===== src/rtl/demux_f6_pkg.sv =====
// Shared constants for the registered 1-to-2 frame-aware stream demultiplexer.
package demux_f6_pkg;

    localparam logic ST_IDLE   = 1'b0;
    localparam logic ST_LOCKED = 1'b1;

    localparam logic PORT0 = 1'b0;
    localparam logic PORT1 = 1'b1;

endpackage


===== src/rtl/demux_f6_slot.sv =====
// One-entry registered output slot; a load wins over a drain on the same edge.
module demux_f6_slot
    import demux_f6_pkg::*;
#(
    parameter int unsigned WIDTH = 8
) (
    input  logic             CLK,
    input  logic             RST,
    input  logic             load,
    input  logic [WIDTH-1:0] data,
    input  logic             last,
    input  logic             ready_in,
    output logic             valid_out,
    output logic [WIDTH-1:0] data_out,
    output logic             last_out,
    output logic             space
);

    assign space = !valid_out | ready_in;

    always_ff @(posedge CLK) begin
        if (RST) begin
            valid_out <= 1'b0;
            data_out  <= '0;
            last_out  <= 1'b0;
        end else if (load) begin
            valid_out <= 1'b1;
            data_out  <= data;
            last_out  <= last;
        end else if (ready_in) begin
            valid_out <= 1'b0;
        end
    end

endmodule


===== src/rtl/demux_f6_stream.sv =====
// Registered 1-to-2 stream demux: route picked by S on a frame's first word, locked until LAST.
module demux_f6_stream
    import demux_f6_pkg::*;
#(
    parameter int unsigned WIDTH = 8
) (
    input  logic             CLK,
    input  logic             RST,
    input  logic [WIDTH-1:0] I,
    input  logic             I_VALID,
    input  logic             I_LAST,
    output logic             I_READY,
    input  logic             S,
    output logic [WIDTH-1:0] O0,
    output logic             O0_VALID,
    output logic             O0_LAST,
    input  logic             O0_READY,
    output logic [WIDTH-1:0] O1,
    output logic             O1_VALID,
    output logic             O1_LAST,
    input  logic             O1_READY
);

    logic state_q;
    logic sel_q;
    logic route;
    logic space0;
    logic space1;
    logic in_xfer;

    // I_READY depends only on state, S and the target slot, never on I_VALID/I_LAST.
    assign route   = (state_q == ST_LOCKED) ? sel_q : S;
    assign I_READY = (route == PORT1) ? space1 : space0;
    assign in_xfer = I_VALID & I_READY;

    always_ff @(posedge CLK) begin
        if (RST) begin
            state_q <= ST_IDLE;
            sel_q   <= PORT0;
        end else if (in_xfer) begin
            if (state_q == ST_IDLE && !I_LAST) begin
                sel_q   <= S;
                state_q <= ST_LOCKED;
            end else if (state_q == ST_LOCKED && I_LAST) begin
                state_q <= ST_IDLE;
            end
        end
    end

    demux_f6_slot #(.WIDTH(WIDTH)) u_slot0 (
        .CLK       (CLK),
        .RST       (RST),
        .load      (in_xfer && route == PORT0),
        .data      (I),
        .last      (I_LAST),
        .ready_in  (O0_READY),
        .valid_out (O0_VALID),
        .data_out  (O0),
        .last_out  (O0_LAST),
        .space     (space0)
    );

    demux_f6_slot #(.WIDTH(WIDTH)) u_slot1 (
        .CLK       (CLK),
        .RST       (RST),
        .load      (in_xfer && route == PORT1),
        .data      (I),
        .last      (I_LAST),
        .ready_in  (O1_READY),
        .valid_out (O1_VALID),
        .data_out  (O1),
        .last_out  (O1_LAST),
        .space     (space1)
    );

endmodule

===== config.mk =====
export PLATFORM = asap7
export DESIGN_NAME = demux_f6_stream
export DESIGN_NICKNAME = d
export VERILOG_FILES = /design/src/rtl/demux_f6_pkg.sv /design/src/rtl/demux_f6_slot.sv /design/src/rtl/demux_f6_stream.sv
export SDC_FILE = /design/constraint.sdc
export NUM_CORES = 1
export LEC_CHECK = 0
export BUFFER_PORTS_ARGS = -buffer_cell BUFx4_ASAP7_75t_R
export CORE_MARGIN = 1.2
export CORE_UTILIZATION = 55
export CORNER = BC
export CTS_CLUSTER_SIZE = 8
export DETAILED_ROUTE_END_ITERATION = 10
export PLACE_DENSITY_LB_ADDON = 0.15
export SLEW_MARGIN = 25
export SYNTH_ARGS = -nofsm -noshare
export SYNTH_HDL_FRONTEND = slang
export SYNTH_HIERARCHICAL = 1
export SYNTH_MINIMUM_KEEP_SIZE = 0
export SYNTH_SLANG_ARGS = --single-unit
export TNS_END_PERCENT = 5

===== constraint.sdc =====
# times in ps, capacitances in fF
create_clock -name CLK -period 430 [get_ports CLK]
set_input_delay 43 -clock CLK [delete_from_list [all_inputs] [get_ports CLK]]
set_output_delay 43 -clock CLK [all_outputs]
set_load 2 [all_outputs]

-- Word level (Yosys, flattened, before mapping)
Index checks and enable logic that the tools add are counted.
- flip-flop bits (word level): 22
- bits in latches: 0
- bits in writable memories: 0
- ROM bits: 0
- bits of input ports: 15
- output and inout port bits: 21
- logic and storage cells: 33
- memories kept: 0
- $add $sub $neg: 0
- multiply operators: 0
- divide/modulo/power cells: 0
- magnitude comparators: 0
- equality and inequality tests: 0
- shifts and indexed selects: 0
- mux-type cells: 8
- bitwise logic cells: 5
- reduce and logical (&&, ||, !) cells: 12
- operator list (cell ; number):
    1-bit two-way mux ; 8
    2-bit nonzero test ; 3
    1-bit logical AND ; 4
    2-bit AND reduction ; 2
    1-bit zero test ; 3
    1-bit inverter ; 2
    1-bit OR ; 2
    1-bit bitwise AND ; 1

-- Logic depth before layout (Yosys ltp)
Gate-level depths: netlist of the first run.
- depth after elaboration: 6
- gate-level depth with buffers: 7
- mapped depth without buffers: 5

-- By module
The synthesis of the first run kept the hierarchy.
- modules (own cells, without submodules) (module ; times used ; cells each ; area each (um2) ; seq. area each (um2)):
    demux_f6_slot ; 2 ; 53 ; 6.546 ; 2.916
    demux_f6_stream ; 1 ; 23 ; 2.508 ; 0.583

-- Worst setup path after synthesis of the first run
OpenSTA, ideal clock, no wires.
- path kind: in2reg
- from: input O1_READY
- to: register u_slot1.data_out[0]
- library setup time: 15.1 ps
- data arrival time: 146.7 ps
- required time: 414.9 ps
- slack: 268.2 ps
- cell stages on the path: 7
- path buffers: 2
- path through: OR2x2 -> AND2x2 -> AND2x2 -> BUFx6f -> BUFx12f -> NOR2x1 -> OA21x2
- cells in the longest elaborated chain, start to end: 4
- ends and longest elaborated chain (item ; RTL line ; source):
    start: declaration ; demux_f6_stream.sv:21 ; input logic O1_READY
    1-bit OR ; demux_f6_slot.sv:19 ; assign space = !valid_out | ready_in;
    1-bit two-way mux ; demux_f6_stream.sv:33 ; assign I_READY = (route == PORT1) ? space1 : space0;
    1-bit bitwise AND ; demux_f6_stream.sv:34 ; assign in_xfer = I_VALID & I_READY;
    1-bit logical AND ; demux_f6_stream.sv:66 ; .load (in_xfer && route == PORT1),
    end signal: assignment ; demux_f6_slot.sv:28 ; data_out <= data;
    end: declaration ; demux_f6_slot.sv:14 ; output logic [WIDTH-1:0] data_out,
Every way passes these cells.
A chain may end at the register's enable or synchronous reset.

-- Worst setup path in the final report of the first run
- from: register state_q
- to: output I_READY
- cells in the longest elaborated chain, start to end: 2
- ends and longest elaborated chain (item ; RTL line ; source):
    start: declaration ; demux_f6_stream.sv:24 ; logic state_q;
    start signal: assignment ; demux_f6_stream.sv:38 ; state_q <= ST_IDLE;
    start signal: assignment ; demux_f6_stream.sv:43 ; state_q <= ST_LOCKED;
    start signal: assignment ; demux_f6_stream.sv:45 ; state_q <= ST_IDLE;
    1-bit two-way mux ; demux_f6_stream.sv:32 ; assign route = (state_q == ST_LOCKED) ? sel_q : S;
    1-bit two-way mux ; demux_f6_stream.sv:33 ;
    end: declaration ; demux_f6_stream.sv:12 ; output logic I_READY,
Every way passes these cells.

==> flow_summary.ini, run 1 <==
[status]
status = finished, final reports clean

[die]
rows = 19
coreArea_sq_um = 26.87
dieHeight_microns = 7.725
fp.dieW_microns = 7.725
io_pins = 36
start_util_pct = 58.06
dieArea_sq_um = 59.68

[yosys]
synth_area_sq_um = 15.60
yosysSeqAreaShare_pct = 41.12
synthArstFlopShare_pct = 0
synth_area_leaders = DFFHQNx1 (41%), OA21x2 (14%), AND2x2 (11%)
post-synth-top-count-cell = INVx1
ys_types = 14
syn_nets = 144
yosysTopAreaCell = DFFHQNx1
netlist_instances = 129
synth_common_cells = INVx1 (28), DFFHQNx1 (22), OA21x2 (22), AND2x2 (20), NOR2x1 (18)
synth_seq_cells = 22
yosys_warnings = 34
yosysTopAreaCellShare_pct = 41.12
synth_flop_cell = DFFHQNx1
synth_area_per_cell_sq_um = 0.1209

[detailed_routing]
drtIter0Drc = 30
dr_wl_m4_microns = 24
m2_length_microns = 97
wirelength_microns = 252
drc_errors = 0
vias = 1045
dr_wl_m3_microns = 112
top_layer = M5
drtAntennaViolNets = 0
dr.pass1.iters = 2
routed_via_density = 5.199
post_drt_wl_per_cell_microns = 1.254

[power_and_ir_drop]
leakage_nw = 12.73
ir_worst_vdd_mv = 3.715
p_per_area_mw_per_mm2 = 8145

[global_routing]
grt_use_total_pct = 5.609
grt_pass1_vias = 1029
grt_pass1_wl_microns = 428
grt_max_degree = 22
globalRouteOverflowTotal = 0

[clock_network]
cts-root-buf = BUFx2
clockBufferDepth = 2
cts-resized-gates = 0
cts_buffers = 3
cts_tree = done
clk_latency_ps = 34
htree_levels = 1
cts_setup_buffers = 0
clk_pin_slew_ps = 26
cts_hold_buffers = 0
cts.sinks = 22

[run]
drv_cap = 0

[worst_hold_path]
hp-class = in -> reg

[final_layout]
area_delta_synth_final_pct = 26.16
drive_gt1_share_pct = 51.53
finish.utilization_pct = 73.25
n_antenna_cell = 0
fin_nets = 180
multiInputGateArea_sq_um = 7.144
ff_latch_area_sq_um = 6.415
fillers = 151

[timing]
layout_worst_path_cycle_share_pct = 46.33
setup_tns_ps = 0
rsz0062_at_grt = false
max_freq_ghz = 5.020
worst_pin_slew_ps = 67.23
min_period_ps = 199.2
final-hold-violation-count = 0
relSlewSlack_pct = 78.99
setup_viol = 0
hold_ws_ps = 19.27
finClkSkew_ps = 2.393
timing.final.ws_setup_ps = 230.8
maxSlewViolCount = 0

[worst_setup_path]
endpoint_kind = primary output
crit_chain = OR2x2 -> NAND2x1 -> AO21x1 -> BUFx4
critical_path.max_fanout = 4
critPathMaxStageDelay_ps = 49
crit_type = reg -> out
cpMaxStageDelayCell = DFFHQNx1
critPathArrivalTime_ps = 156
critical_path.top_delay_family = flip-flops
worst-path-buf-inv = 1
required_ps = 387
start_kind = register

[placed_design]
portBuffers = 35
gp_congestion = 0.5031
place_ws_ps = 243.9
hpwl_microns = 212.5
final cells by class:
class | instances | share of cell area (%)
Clock buffer | 3 | 1.111
Inverter | 28 | 6.222
Multi-Input combinational cell | 75 | 36.30
Sequential cell | 22 | 32.59
Tap cell | 38 | 5.630
Timing Repair Buffer | 35 | 18.15
layout by cell type, fill, tap and decap left out, drive strengths merged:
master,n
AO21,2
AND4,1
OR2,3
AOI21,2
AND2,20
AND3,2
NOR2,18
NAND2,3
DFFHQN,22
AOI211,2
BUF,38
OA21,22
INV,28
power breakdown:
part           total, mW  internal, mW  switching (mW)
Sequential        0.0873        0.0836         0.00361
Clock             0.0321       0.00959          0.0225
Combinational     0.0410        0.0230          0.0180
kinds of logic after synthesis:
kind of cell | share of synthesized area [%]
compound gates | 19.25
simple gates | 26.54
buf+inv | 13.08
flops | 41.12
worst reg2reg max path: stages, from the launching register on:
cell and delay, ps:
DFFHQNx1 50, OR2x2 22, AND4x2 53, AND2x2 27, OA21x2 15
state kept, by name, indices dropped and copies added, names as in the netlist:
signal             flops
sel_q                  1
state_q                1
u_slot0/data_out       8
u_slot0/last_out       1
u_slot0/valid_out      1
u_slot1/data_out       8
u_slot1/last_out       1
u_slot1/valid_out      1
worst paths after layout:
path	end	cells after the start	slack, ps	from
worst max-delay path	I_READY	4	231	state_q$_SDFFE_PP0P_
worst min-delay path	u_slot1/valid_out$_SDFFE_PP0P_	2	19	RST
worst max register to register	u_slot0/data_out[4]$_SDFFE_PP0P_	4	256	state_q$_SDFFE_PP0P_
worst min register to register	u_slot0/data_out[4]$_SDFFE_PP0P_	2	50	u_slot0/data_out[4]$_SDFFE_PP0P_
stage by stage:
stage / instances / instance area [sq um] / power [mW]
final: 201 / 19.68 / 0.1603
after global routing: 201 / 19.68 / 0.1662
after CTS: 201 / 19.68 / 0.1613
after detailed placement: 198 / 19.46 / 0.1317
after global placement: 198 / 19.46 / 0.1312
after floorplan: 129 / 15.60 / 0.1203
layer usage:
metal,track usage [%],vias up
M1,-,457
M2,11.54,515
M3,10.58,53
M4,2.591,20
M5,2.945,0
M6,0,0
M7,0,-
(Power assumes the default switching activity.)
==> run 2, diff against run 1 <==
ABC_AREA = 1   (was default)
CORE_ASPECT_RATIO = 0.5   (was default)
CORE_UTILIZATION = 49   (was 55)
clock period = 180 ps   (was 430 ps; I/O delays follow)
==> run 2 against run 1 <==
Clock power grew to 2.7 times the previous value. Area after synthesis is 26% higher. Register-to-register slack lost 250 ps. Final area rose by 29%. Global-route usage is 0.32 points lower. Via count grew 16%. Clock skew fell by 0.46 ps. Combinational power grew to 4.5 times the previous value. Synthesized cell count grew 8.5%. Total power grew to 3.0 times the previous value. Clock-buffer cell count is the same. Routed wire length increased by 21%.
==> flow_summary.ini, run 2 <==
[yosys]
syn_nets = 155
yosysSeqAreaShare_pct = 32.52
yosysTopAreaCellShare_pct = 32.52
synth_area_per_cell_sq_um = 0.1409
synth_seq_cells = 22
synth_area_sq_um = 19.73
post-synth-top-count-cell = NOR2x2
yosysTopAreaCell = DFFHQNx1
ys_types = 15
synthArstFlopShare_pct = 0
synth_flop_cell = DFFHQNx1
netlist_instances = 140
yosys_warnings = 34
synth_common_cells = NOR2x2 (37), INVx1 (27), DFFHQNx1 (22), OAI21x1 (22)
synth_area_leaders = DFFHQNx1 (33%), NOR2x2 (27%), OAI21x1 (13%)

[timing]
setup_viol = 0
finClkSkew_ps = 1.930
relSlewSlack_pct = 89.09
max_freq_ghz = 5.829
final-hold-violation-count = 0
worst_pin_slew_ps = 34.92
setup_tns_ps = 0
maxSlewViolCount = 0
rsz0062_at_grt = false
min_period_ps = 171.6
layout_worst_path_cycle_share_pct = 95.31

[clock_network]
cts_buffers = 3
clk_pin_slew_ps = 28
cts_tree = done
clockBufferDepth = 2
cts.sinks = 22
cts-root-buf = BUFx2
htree_levels = 1
clk_latency_ps = 36

[placed_design]
portBuffers = 35
placed_area_sq_um = 24.12
hpwl_microns = 250.1
gp_congestion = 0.5149
dp.cells = 209

[worst_hold_path]
hold_start = I[7]
hp-class = in -> reg

[worst_setup_path]
r2r-start = state_q$_SDFFE_PP0P_
required_ps = 162
setup.worst_path.start = state_q$_SDFFE_PP0P_
critical_path.max_fanout = 5
crit_type = reg -> out
critPathArrivalTime_ps = 154
endpoint_kind = primary output
start_kind = register

[detailed_routing]
dr_wl_m3_microns = 145
post_drt_wl_per_cell_microns = 1.362
m2_length_microns = 120
drtIter0Drc = 25
wirelength_microns = 305
drtAntennaViolNets = 0
drc_errors = 0
routed_via_density = 5.415
dr_wl_m4_microns = 26
dr.pass1.iters = 2
vias = 1213

[final_layout]
fin_nets = 208
finish.utilization_pct = 65.72
n_antenna_cell = 0
most-common-layout-cells = NOR2x2 (37), BUFx4 (34), INVx1 (26)
final_cells = 224
area_delta_synth_final_pct = 28.23
largest_registers = u_slot0/data_out (8), u_slot1/data_out (8)
final_common_cell = NOR2x2
post-route-cell-area_sq_um = 25.30
drive_gt1_share_pct = 53.65

[die]
fp.dieW_microns = 11.37
dieArea_sq_um = 78.33
start_util_pct = 51.25
dieHeight_microns = 6.887
io_pins = 36
coreArea_sq_um = 38.49
rows = 16

[global_routing]
grt_max_degree = 14
grt_pass1_vias = 1203
grt_use_total_pct = 5.286
globalRouteOverflowTotal = 0
grt_pass1_wl_microns = 530

[run]
drv_cap = 0

[power_and_ir_drop]
p_per_area_mw_per_mm2 = 19260
power_mw = 0.4871
ir_worst_vdd_mv = 5.194
leakage_nw = 15.59

[status]
status = finished, final reports clean
[run 2: cell types whose count changed after synthesis, sizes merged, moves of 3 or more]
| cell | delta |
|---|---|
| AND2 | -18 |
| OAI21 | +22 |
| OR2 | -3 |
| OA21 | -22 |
| NAND2 | +3 |
| NOR2 | +25 |
| INV | +4 |
| AOI21 | +4 |
[run 2: worst max-delay path: stages (launching register included)]
cell and delay [ps]:
DFFHQNx2 57, INVx3 9, NOR2x1 9, OAI21x1 17, NAND2x1 9, BUFx4f 15
[run 2: timing repair]
action                     in CTS  in global routing
setup endpoints to repair       1                  1
pin swaps                       1                  3
hold endpoints to repair       15                  2
resized for setup               2                  1
setup buffers                   3                  2
hold buffers                    7                  1
[run 2: power breakdown]
part	total [mW]	internal [mW]	switching, mW
clock	0.0878	0.0260	0.0618
combinational	0.186	0.0803	0.105
sequential	0.214	0.207	0.00687
[run 2: stage by stage]
step / setup slack (ps) / hold slack (ps)
detailed placement: 6.454 / 36.50
finish: 8.435 / 1.660
global placement: 8.039 / 36.36
global route: 1.320 / 0.06263
CTS: 2.826 / 0.2793
floorplan: 18.59 / 12.73
[run 2: final timing paths]
path,end,slack [ps],depth (start not counted)
min reg2reg,u_slot0/data_out[5]$_SDFFE_PP0P_,48,3
min,u_slot1/data_out[7]$_SDFFE_PP0P_,2,3
max,I_READY,8,5
max reg2reg,u_slot0/data_out[2]$_SDFFE_PP0P_,11,8
[run 2: final cells by class]
type | count | area, sq um
clock inverter | 1 | 0.07290
sequential | 22 | 6.430
tap | 32 | 0.9331
timing repair buffer | 51 | 4.986
clock buffer | 3 | 0.2187
fill | 219 | 13.19
inverter | 34 | 2.406
multi-input combinational | 81 | 10.25
[run 2: logic make-up after synthesis]
logic type / after synthesis / synth area share [%]
and+or+nand+nor: 52 / 34.96
AOI/OAI and AO/OA: 29 / 17.00
buffers and inverters: 37 / 15.52
DFF: 22 / 32.52
[run 2: layer usage]
metal  global-route usage (%)  part of all wire (%)
M2                      11.11                    39
M3                      10.26                    48
M4                      2.781                   8.5
M5                      1.653                   3.9
M6                          0                     0
M7                          0                     0
==> run 3, diff against run 2 <==
CTS_BUF_LIST = BUFx16f_ASAP7_75t_R   (was default)
SLEW_MARGIN = 20   (was 25)
==> run 3 against run 2 <==
Total power rose by 30%. Critical path depth up 1. Final cell count down 3.1%. Largest cell class unchanged. Via count shrank 0.49%. Register-to-register slack about the same. Die area did not move. Clock skew down 0.66 ps. Flip-flop and latch count stayed put.
==> flow_summary.ini, run 3 (synthesis gave the netlist of run 2 again) <==
[timing]
max_freq_ghz = 5.818
worst_pin_slew_ps = 34.75
rsz0062_at_grt = false
layout_worst_path_cycle_share_pct = 95.49
min_period_ps = 171.9
setup_viol = 0
maxSlewViolCount = 0
relSlewSlack_pct = 89.14
finClkSkew_ps = 1.274
setup_tns_ps = 0
final-hold-violation-count = 0

[detailed_routing]
vias = 1207
dr.pass1.iters = 2
post_drt_wl_per_cell_microns = 1.406
wirelength_microns = 305
drc_errors = 0
drtIter0Drc = 18
drtAntennaViolNets = 0
routed_via_density = 5.562

[worst_hold_path]
hp-class = in -> reg
whs_path_depth = 2
hold_end = sel_q$_SDFFE_PP0P_
hold_start = RST

[power_and_ir_drop]
leakage_nw = 16.15
p_per_area_mw_per_mm2 = 24710
ir_worst_vdd_mv = 9.299
power_mw = 0.6309

[final_layout]
largest_registers = u_slot0/data_out (8), u_slot1/data_out (8)
finish.utilization_pct = 66.33
drive_gt1_share_pct = 51.35
area_delta_synth_final_pct = 29.41
most-common-layout-cells = NOR2x2 (37), BUFx4 (34), INVx1 (27)
final_common_cell = NOR2x2
n_antenna_cell = 0
fin_nets = 201

[clock_network]
clk_pin_slew_ps = 9
htree_levels = 1
clockBufferDepth = 2
cts_hold_buffers = 0
cts_buffers = 3
cts_tree = done
cts-root-buf = BUFx16f
clk_latency_ps = 29
cts.sinks = 22

[die]
dieHeight_microns = 6.887
start_util_pct = 51.25
dieArea_sq_um = 78.33
fp.dieW_microns = 11.37
coreArea_sq_um = 38.49
io_pins = 36
rows = 16

[status]
status = finished, final reports clean

[worst_setup_path]
critPathArrivalTime_ps = 154
critPathMaxStageDelay_ps = 54
reg2reg_setup_slack_ps = 11
endpoint_kind = primary output
crit_type = reg -> out
critical_path.max_fanout = 6
r2r-start = state_q$_SDFFE_PP0P_
start_kind = register
crit_chain = INVx3 -> NOR2x1 -> OAI21x1 -> BUFx3 -> NAND2x1 -> BUFx4f
r2r_end = u_slot0/data_out[6]$_SDFFE_PP0P_
cpMaxStageDelayCell = DFFHQNx2
required_ps = 162
r2r_cells = 8

[global_routing]
grt_max_degree = 14
grt_pass1_wl_microns = 519
grt_pass1_vias = 1184
grt_use_total_pct = 5.231
globalRouteOverflowTotal = 0

[placed_design]
gp_congestion = 0.5149
portBuffers = 35
hpwl_microns = 250.1

[run]
drv_cap = 0
-- run 3: area by class of cell --
class	count	area [sq um]
clock buffers	3	0.9623
inverters	34	2.391
well taps	32	0.9331
repair buffers	44	4.491
fillers	221	12.96
clock inverters	1	0.07290
multi-input cells	81	10.25
flip-flops and latches	22	6.430
-- run 3: worst max-delay path by stage --
stage	from	to	cells past startpoint
after floorplan	sel_q$_SDFFE_PP0P_	u_slot0/data_out[0]$_SDFFE_PP0P_	8
after global placement	state_q$_SDFFE_PP0P_	u_slot1/data_out[0]$_SDFFE_PP0P_	7
after detailed placement	state_q$_SDFFE_PP0P_	u_slot0/data_out[6]$_SDFFE_PP0P_	8
after CTS	state_q$_SDFFE_PP0P_	I_READY	6
after global routing	state_q$_SDFFE_PP0P_	I_READY	6
final	state_q$_SDFFE_PP0P_	I_READY	6
-- run 3: metrics by stage --
| stage | area (sq um) | worst slack, ps | hold WS, ps | cells |
|---|---|---|---|---|
| detailed placement | 24.12 | 6.454 | 36.50 | 209 |
| CTS | 25.17 | 1.661 | 5.265 | 213 |
| global route | 25.53 | 2.440 | 5.628 | 217 |
| global placement | 24.12 | 8.039 | 36.36 | 209 |
| floorplan | 19.73 | 18.59 | 12.73 | 140 |
| finish | 25.53 | 8.113 | 5.593 | 217 |
-- run 3: timing repair --
action                                  in CTS  in global routing
gates resized for setup                      1                  1
setup buffers                                0                  4
endpoints found under the setup margin       1                  1
pin swaps                                    0                  1
-- run 3: critical path, delay by kind of cell (launching register included) --
kind	cells	cell delay, ps
compound gates	1	13
buf+inv	3	41
flops	1	54
simple gates	2	16
-- run 3: per-layer routing --
layer / up-vias / track usage (%) / routed length, microns
M7: - / 0 / 0
M6: 0 / 0 / 0
M5: 0 / 1.600 / 14
M4: 22 / 2.938 / 28
M3: 54 / 9.826 / 145
M2: 629 / 11.25 / 117
M1: 502 / - / -
-- run 3: report_power, final --
part | switching, mW | total [mW] | internal, mW | leakage [nW]
logic | 0.105 | 0.184 | 0.0789 | 11.5
registers | 0.00685 | 0.216 | 0.210 | 3.61
clock network | 0.0754 | 0.231 | 0.155 | 1.03
